==> src/rtl/cp_pkg.sv <==
// Shared types for the cyclic-prefix inserter: sample packing, read-FSM states, index sizing.
// Pure definitions, no logic.
package cp_pkg;

    typedef struct packed {
        logic [15:0] re;
        logic [15:0] im;
    } sample_t;

    localparam int SAMPLE_W = $bits(sample_t);

    typedef enum logic [1:0] {
        RD_IDLE   = 2'd0,
        RD_PREFIX = 2'd1,
        RD_BODY   = 2'd2
    } rd_state_e;

    function automatic int idx_width(input int fft_len);
        return $clog2(fft_len);
    endfunction

endpackage

==> src/rtl/cp_frame_ram.sv <==
// Two-bank frame store: one write port, one registered read port; addr = {bank, idx}.
// Read data appears the cycle after rd_en and holds while rd_en is low.
module cp_frame_ram #(
    parameter int ADDR_W = 5,
    parameter int W      = 32
) (
    input  logic              clk,
    input  logic              wr_en,
    input  logic [ADDR_W-1:0] wr_addr,
    input  logic [W-1:0]      wr_dat,
    input  logic              rd_en,
    input  logic [ADDR_W-1:0] rd_addr,
    output logic [W-1:0]      rd_dat
);

    logic [W-1:0] mem [2**ADDR_W];

    always_ff @(posedge clk) begin
        if (wr_en) begin
            mem[wr_addr] <= wr_dat;
        end
        if (rd_en) begin
            rd_dat <= mem[rd_addr];
        end
    end

endmodule

==> src/rtl/cp_inserter.sv <==
// Ping-pong frame buffer that replays the last CP_LEN samples ahead of each FFT_LEN-sample frame.
// First output 2 cycles after the completing input beat; input stalls while the write bank is still full.
module cp_inserter
    import cp_pkg::*;
#(
    parameter int FFT_LEN = 16,
    parameter int CP_LEN  = 4,
    parameter int W       = SAMPLE_W
) (
    input  logic         aclk,
    input  logic         reset,
    input  logic [W-1:0] s_data_in,
    input  logic         s_dvalid,
    input  logic         s_dlast,
    output logic         s_dready,
    output logic [W-1:0] m_data_out,
    output logic         m_dvalid,
    input  logic         m_dready,
    output logic         m_dlast,
    output logic         frame_err
);

    localparam int IDX_W = idx_width(FFT_LEN);
    localparam logic [IDX_W-1:0] IDX_LAST  = IDX_W'(FFT_LEN - 1);
    localparam logic [IDX_W-1:0] PFX_START = IDX_W'(FFT_LEN - CP_LEN);
    localparam rd_state_e        START_STATE = (CP_LEN == 0) ? RD_BODY : RD_PREFIX;
    localparam logic [IDX_W-1:0] START_IDX   = (CP_LEN == 0) ? '0 : PFX_START;

    logic [1:0]       full_q, full_d;
    logic             wr_bank_q, wr_bank_d;
    logic [IDX_W-1:0] wr_idx_q, wr_idx_d;
    logic             frame_err_q, frame_err_d;

    rd_state_e        state_q, state_d;
    logic             rd_bank_q, rd_bank_d;
    logic [IDX_W-1:0] rd_idx_q, rd_idx_d;

    logic             rv_q, rv_d;
    logic             r_last_q, r_last_d;
    logic             m_dvalid_q, m_dvalid_d;
    logic             m_dlast_q, m_dlast_d;
    logic [W-1:0]     m_data_q, m_data_d;

    logic             wr_fire;
    logic             out_load;
    logic             rd_active;
    logic             rd_issue;
    rd_state_e        cur_state;
    logic [IDX_W-1:0] cur_idx;
    logic             cur_last;
    logic [W-1:0]     ram_rd_dat;

    assign s_dready = ~full_q[wr_bank_q];
    assign wr_fire  = s_dvalid & s_dready;
    assign out_load = ~m_dvalid_q | m_dready;

    always_comb begin
        full_d      = full_q;
        wr_bank_d   = wr_bank_q;
        wr_idx_d    = wr_idx_q;
        frame_err_d = 1'b0;
        state_d     = state_q;
        rd_bank_d   = rd_bank_q;
        rd_idx_d    = rd_idx_q;
        cur_last    = 1'b0;

        if (wr_fire) begin
            if (wr_idx_q == IDX_LAST) begin
                full_d[wr_bank_q] = 1'b1;
                wr_bank_d         = ~wr_bank_q;
                wr_idx_d          = '0;
                frame_err_d       = ~s_dlast;
            end else if (s_dlast) begin
                frame_err_d = 1'b1;
                wr_idx_d    = '0;
            end else begin
                wr_idx_d = wr_idx_q + IDX_W'(1);
            end
        end

        // IDLE issues the frame's first read itself so the 2-cycle latency holds.
        rd_active = (state_q != RD_IDLE) || full_q[rd_bank_q];
        cur_state = (state_q == RD_IDLE) ? START_STATE : state_q;
        cur_idx   = (state_q == RD_IDLE) ? START_IDX : rd_idx_q;
        rd_issue  = rd_active && (~rv_q || out_load);

        if (rd_issue) begin
            if (cur_state == RD_PREFIX) begin
                if (cur_idx == IDX_LAST) begin
                    state_d  = RD_BODY;
                    rd_idx_d = '0;
                end else begin
                    state_d  = RD_PREFIX;
                    rd_idx_d = cur_idx + IDX_W'(1);
                end
            end else if (cur_idx == IDX_LAST) begin
                cur_last          = 1'b1;
                full_d[rd_bank_q] = 1'b0;
                rd_bank_d         = ~rd_bank_q;
                if (full_d[~rd_bank_q]) begin
                    state_d  = START_STATE;
                    rd_idx_d = START_IDX;
                end else begin
                    state_d  = RD_IDLE;
                    rd_idx_d = '0;
                end
            end else begin
                state_d  = RD_BODY;
                rd_idx_d = cur_idx + IDX_W'(1);
            end
        end
    end

    // RAM output acts as a one-entry stage; it holds while the output register is stalled.
    always_comb begin
        rv_d       = rv_q;
        r_last_d   = r_last_q;
        m_dvalid_d = m_dvalid_q;
        m_dlast_d  = m_dlast_q;
        m_data_d   = m_data_q;

        if (rd_issue) begin
            rv_d     = 1'b1;
            r_last_d = cur_last;
        end else if (out_load) begin
            rv_d = 1'b0;
        end

        if (out_load) begin
            m_dvalid_d = rv_q;
            m_dlast_d  = rv_q & r_last_q;
            if (rv_q) begin
                m_data_d = ram_rd_dat;
            end
        end
    end

    always_ff @(posedge aclk) begin
        if (reset) begin
            full_q      <= '0;
            wr_bank_q   <= 1'b0;
            wr_idx_q    <= '0;
            frame_err_q <= 1'b0;
            state_q     <= RD_IDLE;
            rd_bank_q   <= 1'b0;
            rd_idx_q    <= '0;
            rv_q        <= 1'b0;
            r_last_q    <= 1'b0;
            m_dvalid_q  <= 1'b0;
            m_dlast_q   <= 1'b0;
            m_data_q    <= '0;
        end else begin
            full_q      <= full_d;
            wr_bank_q   <= wr_bank_d;
            wr_idx_q    <= wr_idx_d;
            frame_err_q <= frame_err_d;
            state_q     <= state_d;
            rd_bank_q   <= rd_bank_d;
            rd_idx_q    <= rd_idx_d;
            rv_q        <= rv_d;
            r_last_q    <= r_last_d;
            m_dvalid_q  <= m_dvalid_d;
            m_dlast_q   <= m_dlast_d;
            m_data_q    <= m_data_d;
        end
    end

    cp_frame_ram #(
        .ADDR_W (IDX_W + 1),
        .W      (W)
    ) u_ram (
        .clk     (aclk),
        .wr_en   (wr_fire),
        .wr_addr ({wr_bank_q, wr_idx_q}),
        .wr_dat  (s_data_in),
        .rd_en   (rd_issue),
        .rd_addr ({rd_bank_q, cur_idx}),
        .rd_dat  (ram_rd_dat)
    );

    assign m_data_out = m_data_q;
    assign m_dvalid   = m_dvalid_q;
    assign m_dlast    = m_dlast_q;
    assign frame_err  = frame_err_q;

endmodule

==> config.mk <==
export PLATFORM = ihp-sg13g2
export DESIGN_NAME = cp_inserter
export DESIGN_NICKNAME = d
export VERILOG_FILES = /design/src/rtl/cp_pkg.sv /design/src/rtl/cp_frame_ram.sv /design/src/rtl/cp_inserter.sv
export SDC_FILE = /design/constraint.sdc
export NUM_CORES = 1
export LEC_CHECK = 0
export BUFFER_PORTS_ARGS = -buffer_cell sg13g2_buf_1
export CAP_MARGIN = 0
export CORE_UTILIZATION = 66
export DETAILED_ROUTE_END_ITERATION = 16
export PLACE_DENSITY = 0.84
export REMOVE_ABC_BUFFERS = 1
export SLEW_MARGIN = 20
export SYNTH_ARGS = -nofsm -noshare
export SYNTH_HDL_FRONTEND = slang
export SYNTH_HIERARCHICAL = 1
export SYNTH_SLANG_ARGS = --single-unit
==> constraint.sdc <==
create_clock -name aclk -period 3 [get_ports aclk]
set_clock_uncertainty 0.2 [all_clocks]
set_input_delay 0.3 -clock aclk [delete_from_list [all_inputs] [get_ports aclk]]
set_output_delay 0.3 -clock aclk [all_outputs]
set_load 0.005 [all_outputs]
; Yosys cells after proc, flatten, opt, wreduce, memory -nomap -nowiden
; Memories as Yosys holds them, arrays and structs flattened. A register that Yosys moved wholly into a read port is not among the register bits.
; Cells that the tools add are included.
; W data, S select, Z words.
[op_classes]
magnitude_cmp = 5
div = 0
n_reduce_logical = 12
n_mux = 35
n_bitwise = 14
n_eq_ne = 3
add_sub_neg = 2
multipliers = 0
shifts = 0
[ops]
columns = cell, count
row1 = $mux W4, 7
row2 = $mux W2, 9
row3 = $mux W1, 17
row4 = $add A4 B1 Y4 const B, 2
row5 = $eq A4 B4 Y1 const B, 2
row6 = $not A1 Y1, 8
row7 = $lt A1 B2 Y1 const B, 3
row8 = $reduce_and A2 Y1, 2
row9 = $reduce_bool A2 Y1, 2
row10 = $logic_and A1 B1 Y1, 3
row11 = $reduce_and A3 Y1, 1
row12 = $and A1 B1 Y1, 2
row13 = $and A2 B2 Y2, 1
row14 = $demux W1 S1, 2
row15 = $eq A2 B1 Y1 const B, 1
row16 = $ge A1 B1 Y1 const B, 2
row17 = $logic_not A2 Y1, 1
row18 = $logic_or A1 B1 Y1, 2
row19 = $not A2 Y2, 1
row20 = $or A2 B2 Y2, 1
row21 = $reduce_or A2 Y1, 1
row22 = $or A1 B1 Y1, 1
[word_totals]
romBits = 0
mem_bits_rw = 1024
latch_bits = 0
register_bits = 51
input_bits = 37
n_memories = 1
[memory_table]
columns = name, depth, word_bits, rd, rd_ports_with_merged_regs, write_ports, line_no
row1 = u_ram.mem, 32, 32, 1, 1, 1, cp_frame_ram.sv:16  ; logic [W-1:0] mem [2**ADDR_W];

; Depth between registers and ports, before layout
; Gate-level depths: netlist (run 1).
[logic_depth]
depth_word = 13
mapped_depth = 12
depth_no_buf = 7

; Modules after synthesis
; The synthesis (run 1) kept the hierarchy.
[by_module_without_submodules]
columns = mod, area_each_um2, cells_each, n_inst
row1 = cp_frame_ram, 90750.1, 3128, 1
row2 = cp_inserter, 4334.6, 265, 1

; Worst setup path after synthesis (run 1)
; OpenSTA, ideal clock, no wires.
[synth_path]
path_kind = register to register
start = register wr_bank_q
end = memory u_ram.mem[9][10]
n_path_buf = 4
period_less_slack_ns = 1.690
setup_slack_ns = 1.310
required_ns = 2.678
arrival_time_ns = 1.368
setup_ns = 0.122
stages_incl_launch_ff = 12
cell_sequence = dfrbpq_1 -> mux2_1 -> or2_1 -> buf_4 -> inv_1 -> nor2b_2 -> nand2_1 -> buf_4 -> nor2_1 -> buf_2 -> buf_8 -> mux2_1
[synth_via]
elab_chain_len = 6
[synth_lines]
columns = element, line_no
row1 = start: declaration, cp_inserter.sv:30  ; logic wr_bank_q, wr_bank_d;
row2 = start signal: assignment, cp_inserter.sv:154  ; wr_bank_q <= wr_bank_d;
row3 = $mux W1 (implied by the code) (2 in series), cp_inserter.sv:53  ; assign s_dready = ~full_q[wr_bank_q];
row4 = $not A1 Y1, cp_inserter.sv:53
row5 = $and A1 B1 Y1, cp_inserter.sv:54  ; assign wr_fire = s_dvalid & s_dready;
row6 = net wr_fire, cp_inserter.sv:44  ; logic wr_fire;
row7 = $mux W1, cp_frame_ram.sv:19  ; if (wr_en) begin
row8 = $mux W1 (implied by the code), cp_frame_ram.sv:20  ; mem[wr_addr] <= wr_dat;
row9 = end: declaration, cp_frame_ram.sv:16
; The timed path passes the listed nets, and every way through them passes these cells. The select of a mux whose other input is x is not followed.

; Worst setup path after layout (run 1)
[layout_path]
start = register state_q[1]
end = register u_ram.rd_dat[9] (read register of u_ram.mem)
[layout_via]
word_cells_on_any_way = 5
classes_between = mux: 1 / reduce/logical: 4
[layout_rtl]
columns = element, line_no
row1 = start: declaration, cp_inserter.sv:34  ; rd_state_e state_q, state_d;
row2 = start signal: assignment, cp_inserter.sv:157  ; state_q <= state_d;
row3 = $logic_not A2 Y1, cp_inserter.sv:84  ; cur_idx = (state_q == RD_IDLE) ? START_IDX : rd_idx_q;
row4 = $mux W4, cp_inserter.sv:84
row5 = net cur_idx[1], cp_inserter.sv:49  ; logic [IDX_W-1:0] cur_idx;
row6 = end: declaration, cp_frame_ram.sv:13  ; output logic [W-1:0] rd_dat
; The timed path passes the listed nets, and every way through them passes these cells.
; A chain may end at the register's enable or synchronous reset.

==> impl_results.md, run 1 <==
* Outcome: complete, but fails checks
* Failing checks: fanout limit
* Largest net degree at the start of global routing at 17
* Antenna viol nets, final at 0
* Hold crit path type: flop to flop
* Max-slew violations at 0
* Int Pwr at 30.9 mW
* Fmax at 0.392 GHz
* RSZ-0062 raised after global routing: false
* Resized cells post-CTS at 0
* Initial Util at 66.3%
* Yosys reg bits at 1107
* Post-synth cell types at 38
* Worst setup slack after layout at 450 ps
* First-pass detailed-route iteration total at 5
* Vias per std cell at 6.25
* WS Path Type: flop to flop
* Die height at 415 um
* Final Core Density at 77.6%
* Overall power at 36.3 mW
* Worst path cell trace: or2_1, and2_1, buf_2, nor2b_2, nand2b_1, buf_1, nor2_1, nor3_1, a21o_1
* Width of the die at 415 um
* Req. time, crit path at 3090 ps
* Place WS at 525 ps
* Most numerous cell in the Yosys netlist: dfrbpq_1
* Routability cong. at 0.461
* Cts hold-fix bufs at 36
* Comb power frac at 2.7%
* Synth cell count leaders: dfrbpq_1, mux2_1, mux4_1
* Syn_area_per_cell at 28.0 sq um
* Sequential power share at 57.8%
* Clk pwr share at 39.5%
* Register Area at 54200 sq um
* CTS H-Tree Depth at 5
* Die area at 172000 sq um
* I/O Pins at 73
* Delay-heaviest family, CP: simple AND/OR/NAND/NOR gates
* Worst Setup End Kind: flop
* Max-cap violations at 0
* Max Buffers Root-to-Sink at 4
* Crit path arrival time at 2640 ps
* Layout cell share with drive strength beyond 1 at 7.56%
* WL/cell at 37.3 um
* Core area at 143000 sq um
* Filler instances at 4843
* GR Util All Layers at 13.6%
* Pwr/cell area at 326 nW/um^2
* Metal4 WL at 5010 um
* Fin crit period at 2550 ps
* Starting DRT DRC Count at 1568
* Final period util at 85.0%
* Metal3 WL at 82900 um
* Yosys warns at 4
* Top_reg_cell synth: dfrbpq_1
* Final nets at 4935
* Clock transition at path regs at 20 ps
* Finish-stage setup viols at 0
* Main area contributors after synthesis: dfrbpq_1, mux2_1, mux4_1
* Relative slew margins at 73.1%
* Switching power total at 5.39 mW
* Crit Path Max Fanout at 8
* Routed vias at 30697
* Sw frac at 14.8%
* CP Buf/Inv Count at 2
* Mapped Cells at 3393
* Synth top area share at 57.0%
* Area delta synth->final at 17.0%
* Antenna cell count at 0
* Row count at 100
* First-pass GRT wire length at 268000 um
* Initial antenna violation count at 0
* VDD IR-drop max at 0.00902 V
* Area of the multi-input gates at 34600 sq um
* Tightest Pin Transition at 674 ps
* Grt ovf at 0
* Placed insts at 4672
* CP Launch Type: flop
* Port Buffers at 72
* Post-DP HPWL at 131000 um
* Clk sink count at 1107
* Drt drc at 0
* Num CTS Buffers at 188
* Syn Std Cell Area at 95100 sq um
* Finished Layout Cells at 4908
* Top sig layer: Metal5
* Setup Buffers After CTS at 0
* Max-fanout violation count at 1
* CTS tree: built
* Vias in the first global route at 32739
* Post-synth top area cell: dfrbpq_1
* Worst-skew pair later-pin latency at 410 ps
* WL Metal2 at 94800 um
* Final Hold Vio Count at 0
* Root Driver: buf_16
* Leak at 2910 nW
* Sum of negative setup slack at 0 ps
* Critical path's slowest cell: nand2b_1
* TAP cells at 0
* Routed wire length at 183000 um
* Seq/Total Area, Yosys at 57.0%
* Worst path max stage delay at 570 ps
## power by group through the flow
| stage | registers [mW] | logic [mW] | clock network (mW) |
|---|---|---|---|
| after global routing | 21.0 | 1.06 | 14.8 |
| final | 21.0 | 0.972 | 14.3 |
| after global placement | 21.1 | 0.857 | 0 |
| after detailed placement | 21.1 | 0.883 | 0 |
| after floorplan | 21.0 | 0.620 | 0 |
| after CTS | 21.0 | 0.930 | 14.3 |
## layout by cell type (no fill, tap or decap), drive strengths merged
cell type,instances
mux4,257
xor2,1
nand2,84
nand2b,56
dfrbpq,1107
and2,8
nor4,10
nand4,7
and3,1
buf,759
nand3,14
or4,4
a22oi,21
nor3,22
and4,2
nor2,65
a221oi,2
inv,14
a21o,18
tiehi,1107
or2,22
nand3b,10
o21ai,97
mux2,1081
or3,4
a21oi,47
nor2b,50
xnor2,2
dlygate4sd3,36
## layer usage
metal / vias up / GRT usage (%)
Metal1: 15395 / -
Metal2: 14714 / 32.4
Metal3: 582 / 22.3
Metal4: 6 / 0.449
Metal5: - / 0.0753
## registers in the layout, summed over array words and instances, names as in the netlist
name,cells
r_last_q,1
rd_idx_q,4
m_dlast,1
frame_err,1
wr_idx_q,4
rd_bank_q,1
u_ram/mem,1024
full_q,2
state_q,2
m_data_out,32
u_ram/rd_dat,32
wr_bank_q,1
rv_q,1
m_dvalid,1
## metrics by stage
stage          hold slack (ps)  cell area (sq um)
2_1_floorplan             64.4              96900
3_3_place_gp              82.1             102000
3_5_place_dp              85.9             102000
4_1_cts                   95.7             111000
5_1_grt                    108             111000
6_report                  91.9             111000
## worst reg2reg max path: stages, from the launching register on
cell and delay (ps):
dfrbpq_1 230, or2_1 190, and2_1 190, buf_2 210, nor2b_2 140, nand2b_1 570
buf_1 230, nor2_1 220, nor3_1 130, a21o_1 140
## logic make-up (layout without fill, tap and decap cells)
family	after synthesis	count (layout)	synth area share, %
other	2	1107	0.0153
buffers and inverters	399	809	6.61
muxes	1338	1338	30.9
AOI/OAI and AO/OA	185	185	1.88
DFF	1107	1107	57.0
and+or+nand+nor	359	359	3.49
xor gates and xnor gates	3	3	0.0458
## area by class of cell
cell class	count	area share, %
Timing Repair Buffer	595	4.72
Sequential cell	1107	48.8
Clock buffer	200	8.16
Tie cell	1107	7.22
Inverter	14	0.0685
Multi-Input combinational cell	1885	31.1
## path summary, 6_finish.rpt
check                          to  cells after the start  slack [ps]              from
setup / recovery  u_ram/rd_dat[9]                      9         450        state_q[1]
hold / removal     m_data_out[14]                      2          90  u_ram/rd_dat[14]
setup reg to reg  u_ram/rd_dat[9]                      9         450        state_q[1]
hold reg to reg    m_data_out[14]                      2          90  u_ram/rd_dat[14]
Note: power is estimated with default switching activity, not from simulation.
==> run 2, diff against run 1 <==
--- a/config.mk
+++ b/config.mk
@@ -7,9 +7,9 @@
 export LEC_CHECK = 0
 export BUFFER_PORTS_ARGS = -buffer_cell sg13g2_buf_1
 export CAP_MARGIN = 0
-export CORE_UTILIZATION = 66
+export CORE_UTILIZATION = 62
 export DETAILED_ROUTE_END_ITERATION = 16
-export PLACE_DENSITY = 0.84
+export PLACE_DENSITY = 0.8
 export REMOVE_ABC_BUFFERS = 1
 export SLEW_MARGIN = 20
 export SYNTH_ARGS = -nofsm -noshare
==> constraint.sdc (replaced) <==
create_clock -name aclk -period 2.4 [get_ports aclk]
set_clock_uncertainty 0.2 [all_clocks]
set_input_delay 0.24 -clock aclk [delete_from_list [all_inputs] [get_ports aclk]]
set_output_delay 0.24 -clock aclk [all_outputs]
set_load 0.005 [all_outputs]
==> impl_results.md, run 2 (synthesized netlist as in run 1, its figures left out) <==
* Placed Area at 102000 sq um
* Metal3 WL at 82800 um
* Grt ovf at 0
* Reg with most FFs: u_ram/mem
* Initial antenna violation count at 0
* CTS tree: built
* Sw frac at 14.7%
* Vias per std cell at 6.12
* Antenna viol nets, final at 0
* Metal4 Use GR at 0.320%
* RSZ-0062 raised after global routing: false
* First-pass detailed-route iteration total at 5
* Root Driver: buf_16
* Num CTS Buffers at 188
* Width of the die at 427 um
* WS Path Type: flop to flop
* Fin area at 112000 sq um
* CTS H-Tree Depth at 5
* Tightest Pin Transition at 560 ps
* Clock transition at path regs at 20 ps
* Worst r2r src: wr_bank_q
* Largest net degree at the start of global routing at 17
* Worst-skew pair later-pin latency at 410 ps
* Core area at 152000 sq um
* Final period util at 92.6%
* Routability cong. at 0.455
* Placed insts at 4703
* Clk sink count at 1107
* Failing checks: fanout limit
* Crit path from: wr_bank_q
* Routed vias at 30203
* Worst Hold Launch: m_data_out[4]
* Max reg flops at 1024
* WL Metal2 at 91900 um
* TAP cells at 0
* Leak at 3410 nW
* Max-fanout violation count at 1
* Hold crit path type: flop to flop
* Switching power total at 6.64 mW
* Req. time, crit path at 2490 ps
* GR Metal2 Demand/Resource at 29.5%
* Setup Buffers After CTS at 0
* Metal3 Resource Use GR at 21.1%
* I/O Pins at 73
* VDD IR-drop max at 0.0270 V
* Port Buffers at 72
* Sequential power share at 57.9%
* Worst Setup End Kind: flop
* Outcome: complete, but fails checks
* Max-cap violations at 0
* Starting DRT DRC Count at 1636
* WL/cell at 36.3 um
* CP Launch Type: flop
* Area delta synth->final at 17.8%
* Fin crit period at 2220 ps
* Clk pwr share at 39.4%
* Max Buffers Root-to-Sink at 4
* Relative slew margins at 77.7%
* Metal4 WL at 4290 um
* Sum of negative setup slack at 0 ps
* Finished Layout Cells at 4939
* GR Util All Layers at 12.6%
* Crit path arrival time at 2310 ps
* Die area at 182000 sq um
* Initial Util at 62.4%
* Drt drc at 0
* Filler instances at 5676
* First-pass GRT wire length at 265000 um
* Fmax at 0.450 GHz
* Routed wire length at 179000 um
* Int Pwr at 38.6 mW
* Most frequent cells in the layout: dfrbpq_1, tiehi, mux2_1
* Final Hold Vio Count at 0
* Antenna cell count at 0
* Vias in the first global route at 33054
* Row count at 103
* Comb power frac at 2.6%
* Most used routing layer: Metal2
* Finish-stage setup viols at 0
* Max-slew violations at 0
* Layout cell share with drive strength beyond 1 at 9.05%
* Pwr/cell area at 404 nW/um^2
* Final nets at 4966
* Post-DP HPWL at 131000 um
* Crit Path Max Fanout at 8
* Die height at 427 um
==> run 2: cell types whose count changed in the layout (fill, tap and decap cells not counted), sizes merged <==
| cell | delta |
|---|---|
| buf | +31 |
==> run 2: final cells by class <==
cell class / instances / area (sq um) / share of cell area [%]
multi-input combinational: 1885 / 34600 / 30.9
timing repair buffer: 626 / 6010 / 5.37
tie: 1107 / 8030 / 7.17
sequential: 1107 / 54200 / 48.4
inverter: 14 / 76.2 / 0.0680
clock buffer: 200 / 9070 / 8.10
==> run 2: metrics by stage <==
stage	power, mW	util, %	hold slack (ps)	setup slack (ps)
2_1_floorplan	27.1	-	64.4	-7120
3_3_place_gp	27.5	67.2	83.9	197
3_5_place_dp	27.5	67.2	88.1	146
4_1_cts	45.2	73.5	94.0	131
5_1_grt	46.1	73.5	102	39.7
6_report	45.3	73.5	91.6	178
==> run 2: final timing paths <==
kind | slack, ps | cells after the start | end
max | 180 | 9 | u_ram/mem[1][21]
min | 90 | 2 | m_data_out[4]
max reg2reg | 180 | 9 | u_ram/mem[1][21]
min reg2reg | 90 | 2 | m_data_out[4]
==> run 2: critical path: stages, from the launching register on <==
cell and delay [ps]:
dfrbpq_1 180, mux2_1 200, or2_1 130, inv_1 70
nor2b_2 130, nand2_1 260, nor2_1 210, buf_2 260
buf_2 250, mux2_1 210
==> run 2: power by group through the flow <==
stage | clock network (mW) | registers [mW] | logic [mW]
detailed placement | 0 | 26.4 | 1.10
floorplan | 0 | 26.3 | 0.775
global route | 18.5 | 26.3 | 1.32
finish | 17.9 | 26.2 | 1.19
global placement | 0 | 26.4 | 1.07
CTS | 17.9 | 26.2 | 1.15
==> run 2: per-layer routing <==
layer,up-vias,part of all wire (%)
Metal5,-,0.11
Metal4,12,2.4
Metal3,507,46
Metal2,14235,51
Metal1,15449,-
==> run 2: timing repair <==
item,4_1_cts,5_1_grt
hold buffers,36,0
resized for setup,0,1
endpoints found under the hold margin,218,0
endpoints found under the setup margin,0,5
==> run 3, diff against run 2 <==
--- a/config.mk
+++ b/config.mk
@@ -7,6 +7,7 @@
 export LEC_CHECK = 0
 export BUFFER_PORTS_ARGS = -buffer_cell sg13g2_buf_1
 export CAP_MARGIN = 0
+export CORE_ASPECT_RATIO = 0.75
 export CORE_UTILIZATION = 62
 export DETAILED_ROUTE_END_ITERATION = 16
 export PLACE_DENSITY = 0.8
==> impl_results.md, run 3 (synthesized netlist as in run 1, its figures left out) <==
* First-pass GRT wire length at 266000 um
* Sequential power share at 57.8%
* Final nets at 4981
* R2R Setup Slk at 150 ps
* Die height at 374 um
* Finish-stage setup viols at 0
* Setup Buffers After CTS at 0
* Routed vias at 30105
* Crit path arrival time at 2350 ps
* Final Core Density at 73.7%
* Overall power at 45.3 mW
* GR Util All Layers at 12.7%
* Final period util at 93.8%
* Sw frac at 14.8%
* Critical path's slowest cell: buf_1
* Switching power total at 6.71 mW
* Worst Setup End Kind: flop
* WS Path Type: flop to flop
* Top sig layer: Metal5
* CP Buf/Inv Count at 3
* Routability cong. at 0.459
* Tightest Pin Transition at 423 ps
* Area delta synth->final at 17.9%
* WL Metal2 at 90300 um
* Core area at 152000 sq um
* CTS tree: built
* Most used cell, CP: buf_1
* Worst-skew pair later-pin latency at 410 ps
* Clk pwr share at 39.5%
* Int Pwr at 38.6 mW
* Crit Path Max Fanout at 8
* Max Buffers Root-to-Sink at 4
* Fmax at 0.444 GHz
* Placed insts at 4719
* Reg2Reg Capture Point: u_ram/rd_dat[9]
* Sum of negative setup slack at 0 ps
* WL/cell at 36.5 um
* Vias in the first global route at 32993
* Worst hold slack at 90.4 ps
* Initial Util at 62.6%
* Port Buffers at 72
* Delay-heaviest family, CP: buffers and inverters
* Initial antenna violation count at 1
* Worst r2r src: state_q[1]
* I/O Pins at 73
* Layout cell share with drive strength beyond 1 at 9.00%
* Filler instances at 5628
* Pwr/cell area at 405 nW/um^2
* Max-cap violations at 0
* Outcome: complete, but fails checks
* Reg with most FFs: u_ram/mem
* CTS H-Tree Depth at 5
* TAP cells at 0
* Hold endpoint: u_ram/mem[3][9]
* Worst Hold Launch: s_data_in[9]
* Max-slew violations at 0
* Relative slew margins at 83.1%
* Starting DRT DRC Count at 1309
* Area of the multi-input gates at 34600 sq um
* Antenna viol nets, final at 0
* Clock transition at path regs at 30 ps
* Num CTS Buffers at 188
* Reg2reg path depth at 9
* Metal4 WL at 2460 um
* Finished Layout Cells at 4954
* Max-fanout violation count at 1
* Vias per std cell at 6.08
* Worst setup slack after layout at 148 ps
* Fin area at 112000 sq um
* Grt ovf at 0
* Drt drc at 0
* Row count at 89
* Hold crit path type: input pin to flop
* Comb power frac at 2.7%
* Final Hold Vio Count at 0
* Worst path max stage delay at 340 ps
* CP Launch Type: flop
* Place WS at 147 ps
* Most frequent cells in the layout: dfrbpq_1, tiehi, mux2_1
* Largest net degree at the start of global routing at 17
* VDD IR-drop max at 0.00746 V
* Width of the die at 487 um
* Hold Path Cell Cnt at 3
* Max reg flops at 1024
* Root Driver: buf_16
* Clk sink count at 1107
* Metal3 WL at 87600 um
* Post-DP HPWL at 132000 um
* Die area at 182000 sq um
* Leak at 3390 nW
* Failing checks: fanout limit
* Worst path cell trace: or2_1, nand2_1, buf_2, nand3b_1, buf_1, buf_1, o21ai_1, nor3_1, a21o_1
* Register Area at 54200 sq um
* Routed wire length at 181000 um
* Req. time, crit path at 2490 ps
* RSZ-0062 raised after global routing: false
* Placed Area at 102000 sq um
* Antenna cell count at 0
* First-pass detailed-route iteration total at 5
* Fin crit period at 2250 ps
-- run 3: cell types whose count changed in the layout (fill, tap and decap cells not counted), sizes merged --
cell / delta
buf: +16
dlygate4sd3: -1
-- run 3: cell type report --
cell class | instances | share of cell area [%]
inverter | 14 | 0.0680
timing repair buffer | 641 | 5.43
tie | 1107 | 7.17
clock buffer | 200 | 8.10
sequential | 1107 | 48.4
multi-input combinational | 1885 | 30.8
-- run 3: power groups by stage --
stage	combinational [mW]	clock [mW]	sequential [mW]
5_1_grt	1.33	18.6	26.3
3_5_place_dp	1.11	0	26.4
2_1_floorplan	0.775	0	26.3
3_3_place_gp	1.08	0	26.4
4_1_cts	1.16	17.9	26.2
6_report	1.20	17.9	26.2
-- run 3: timing repair --
action                                  in CTS  in global routing
endpoints found under the setup margin       0                 10
endpoints found under the hold margin      224                  0
hold buffers                                35                  0
gates resized for setup                      0                  1
-- run 3: worst max-delay path by stage --
| stage | slack (ps) | start | cells after the start | to |
|---|---|---|---|---|
| 2_1_floorplan | -7120 | state_q[1] | 7 | u_ram/rd_dat[10] |
| 3_3_place_gp | 130 | s_dvalid | 10 | u_ram/mem[18][8] |
| 3_5_place_dp | 150 | s_dvalid | 10 | u_ram/mem[18][14] |
| 4_1_cts | 90 | wr_bank_q | 9 | u_ram/mem[18][13] |
| 5_1_grt | 10 | state_q[1] | 9 | u_ram/rd_dat[9] |
| 6_report | 150 | state_q[1] | 9 | u_ram/rd_dat[9] |
-- run 3: per-layer routing --
metal	vias up	GRT usage [%]
Metal5	-	0.0205
Metal4	21	0.0345
Metal3	374	22.5
Metal2	14233	28.8
Metal1	15477	-
-- run 3: worst reg2reg max path, stage by stage (launching register included) --
cell and delay (ps):
dfrbpq_1 240, or2_1 190, nand2_1 170, buf_2 180
nand3b_1 110, buf_1 220, buf_1 340, o21ai_1 160
nor3_1 170, a21o_1 140
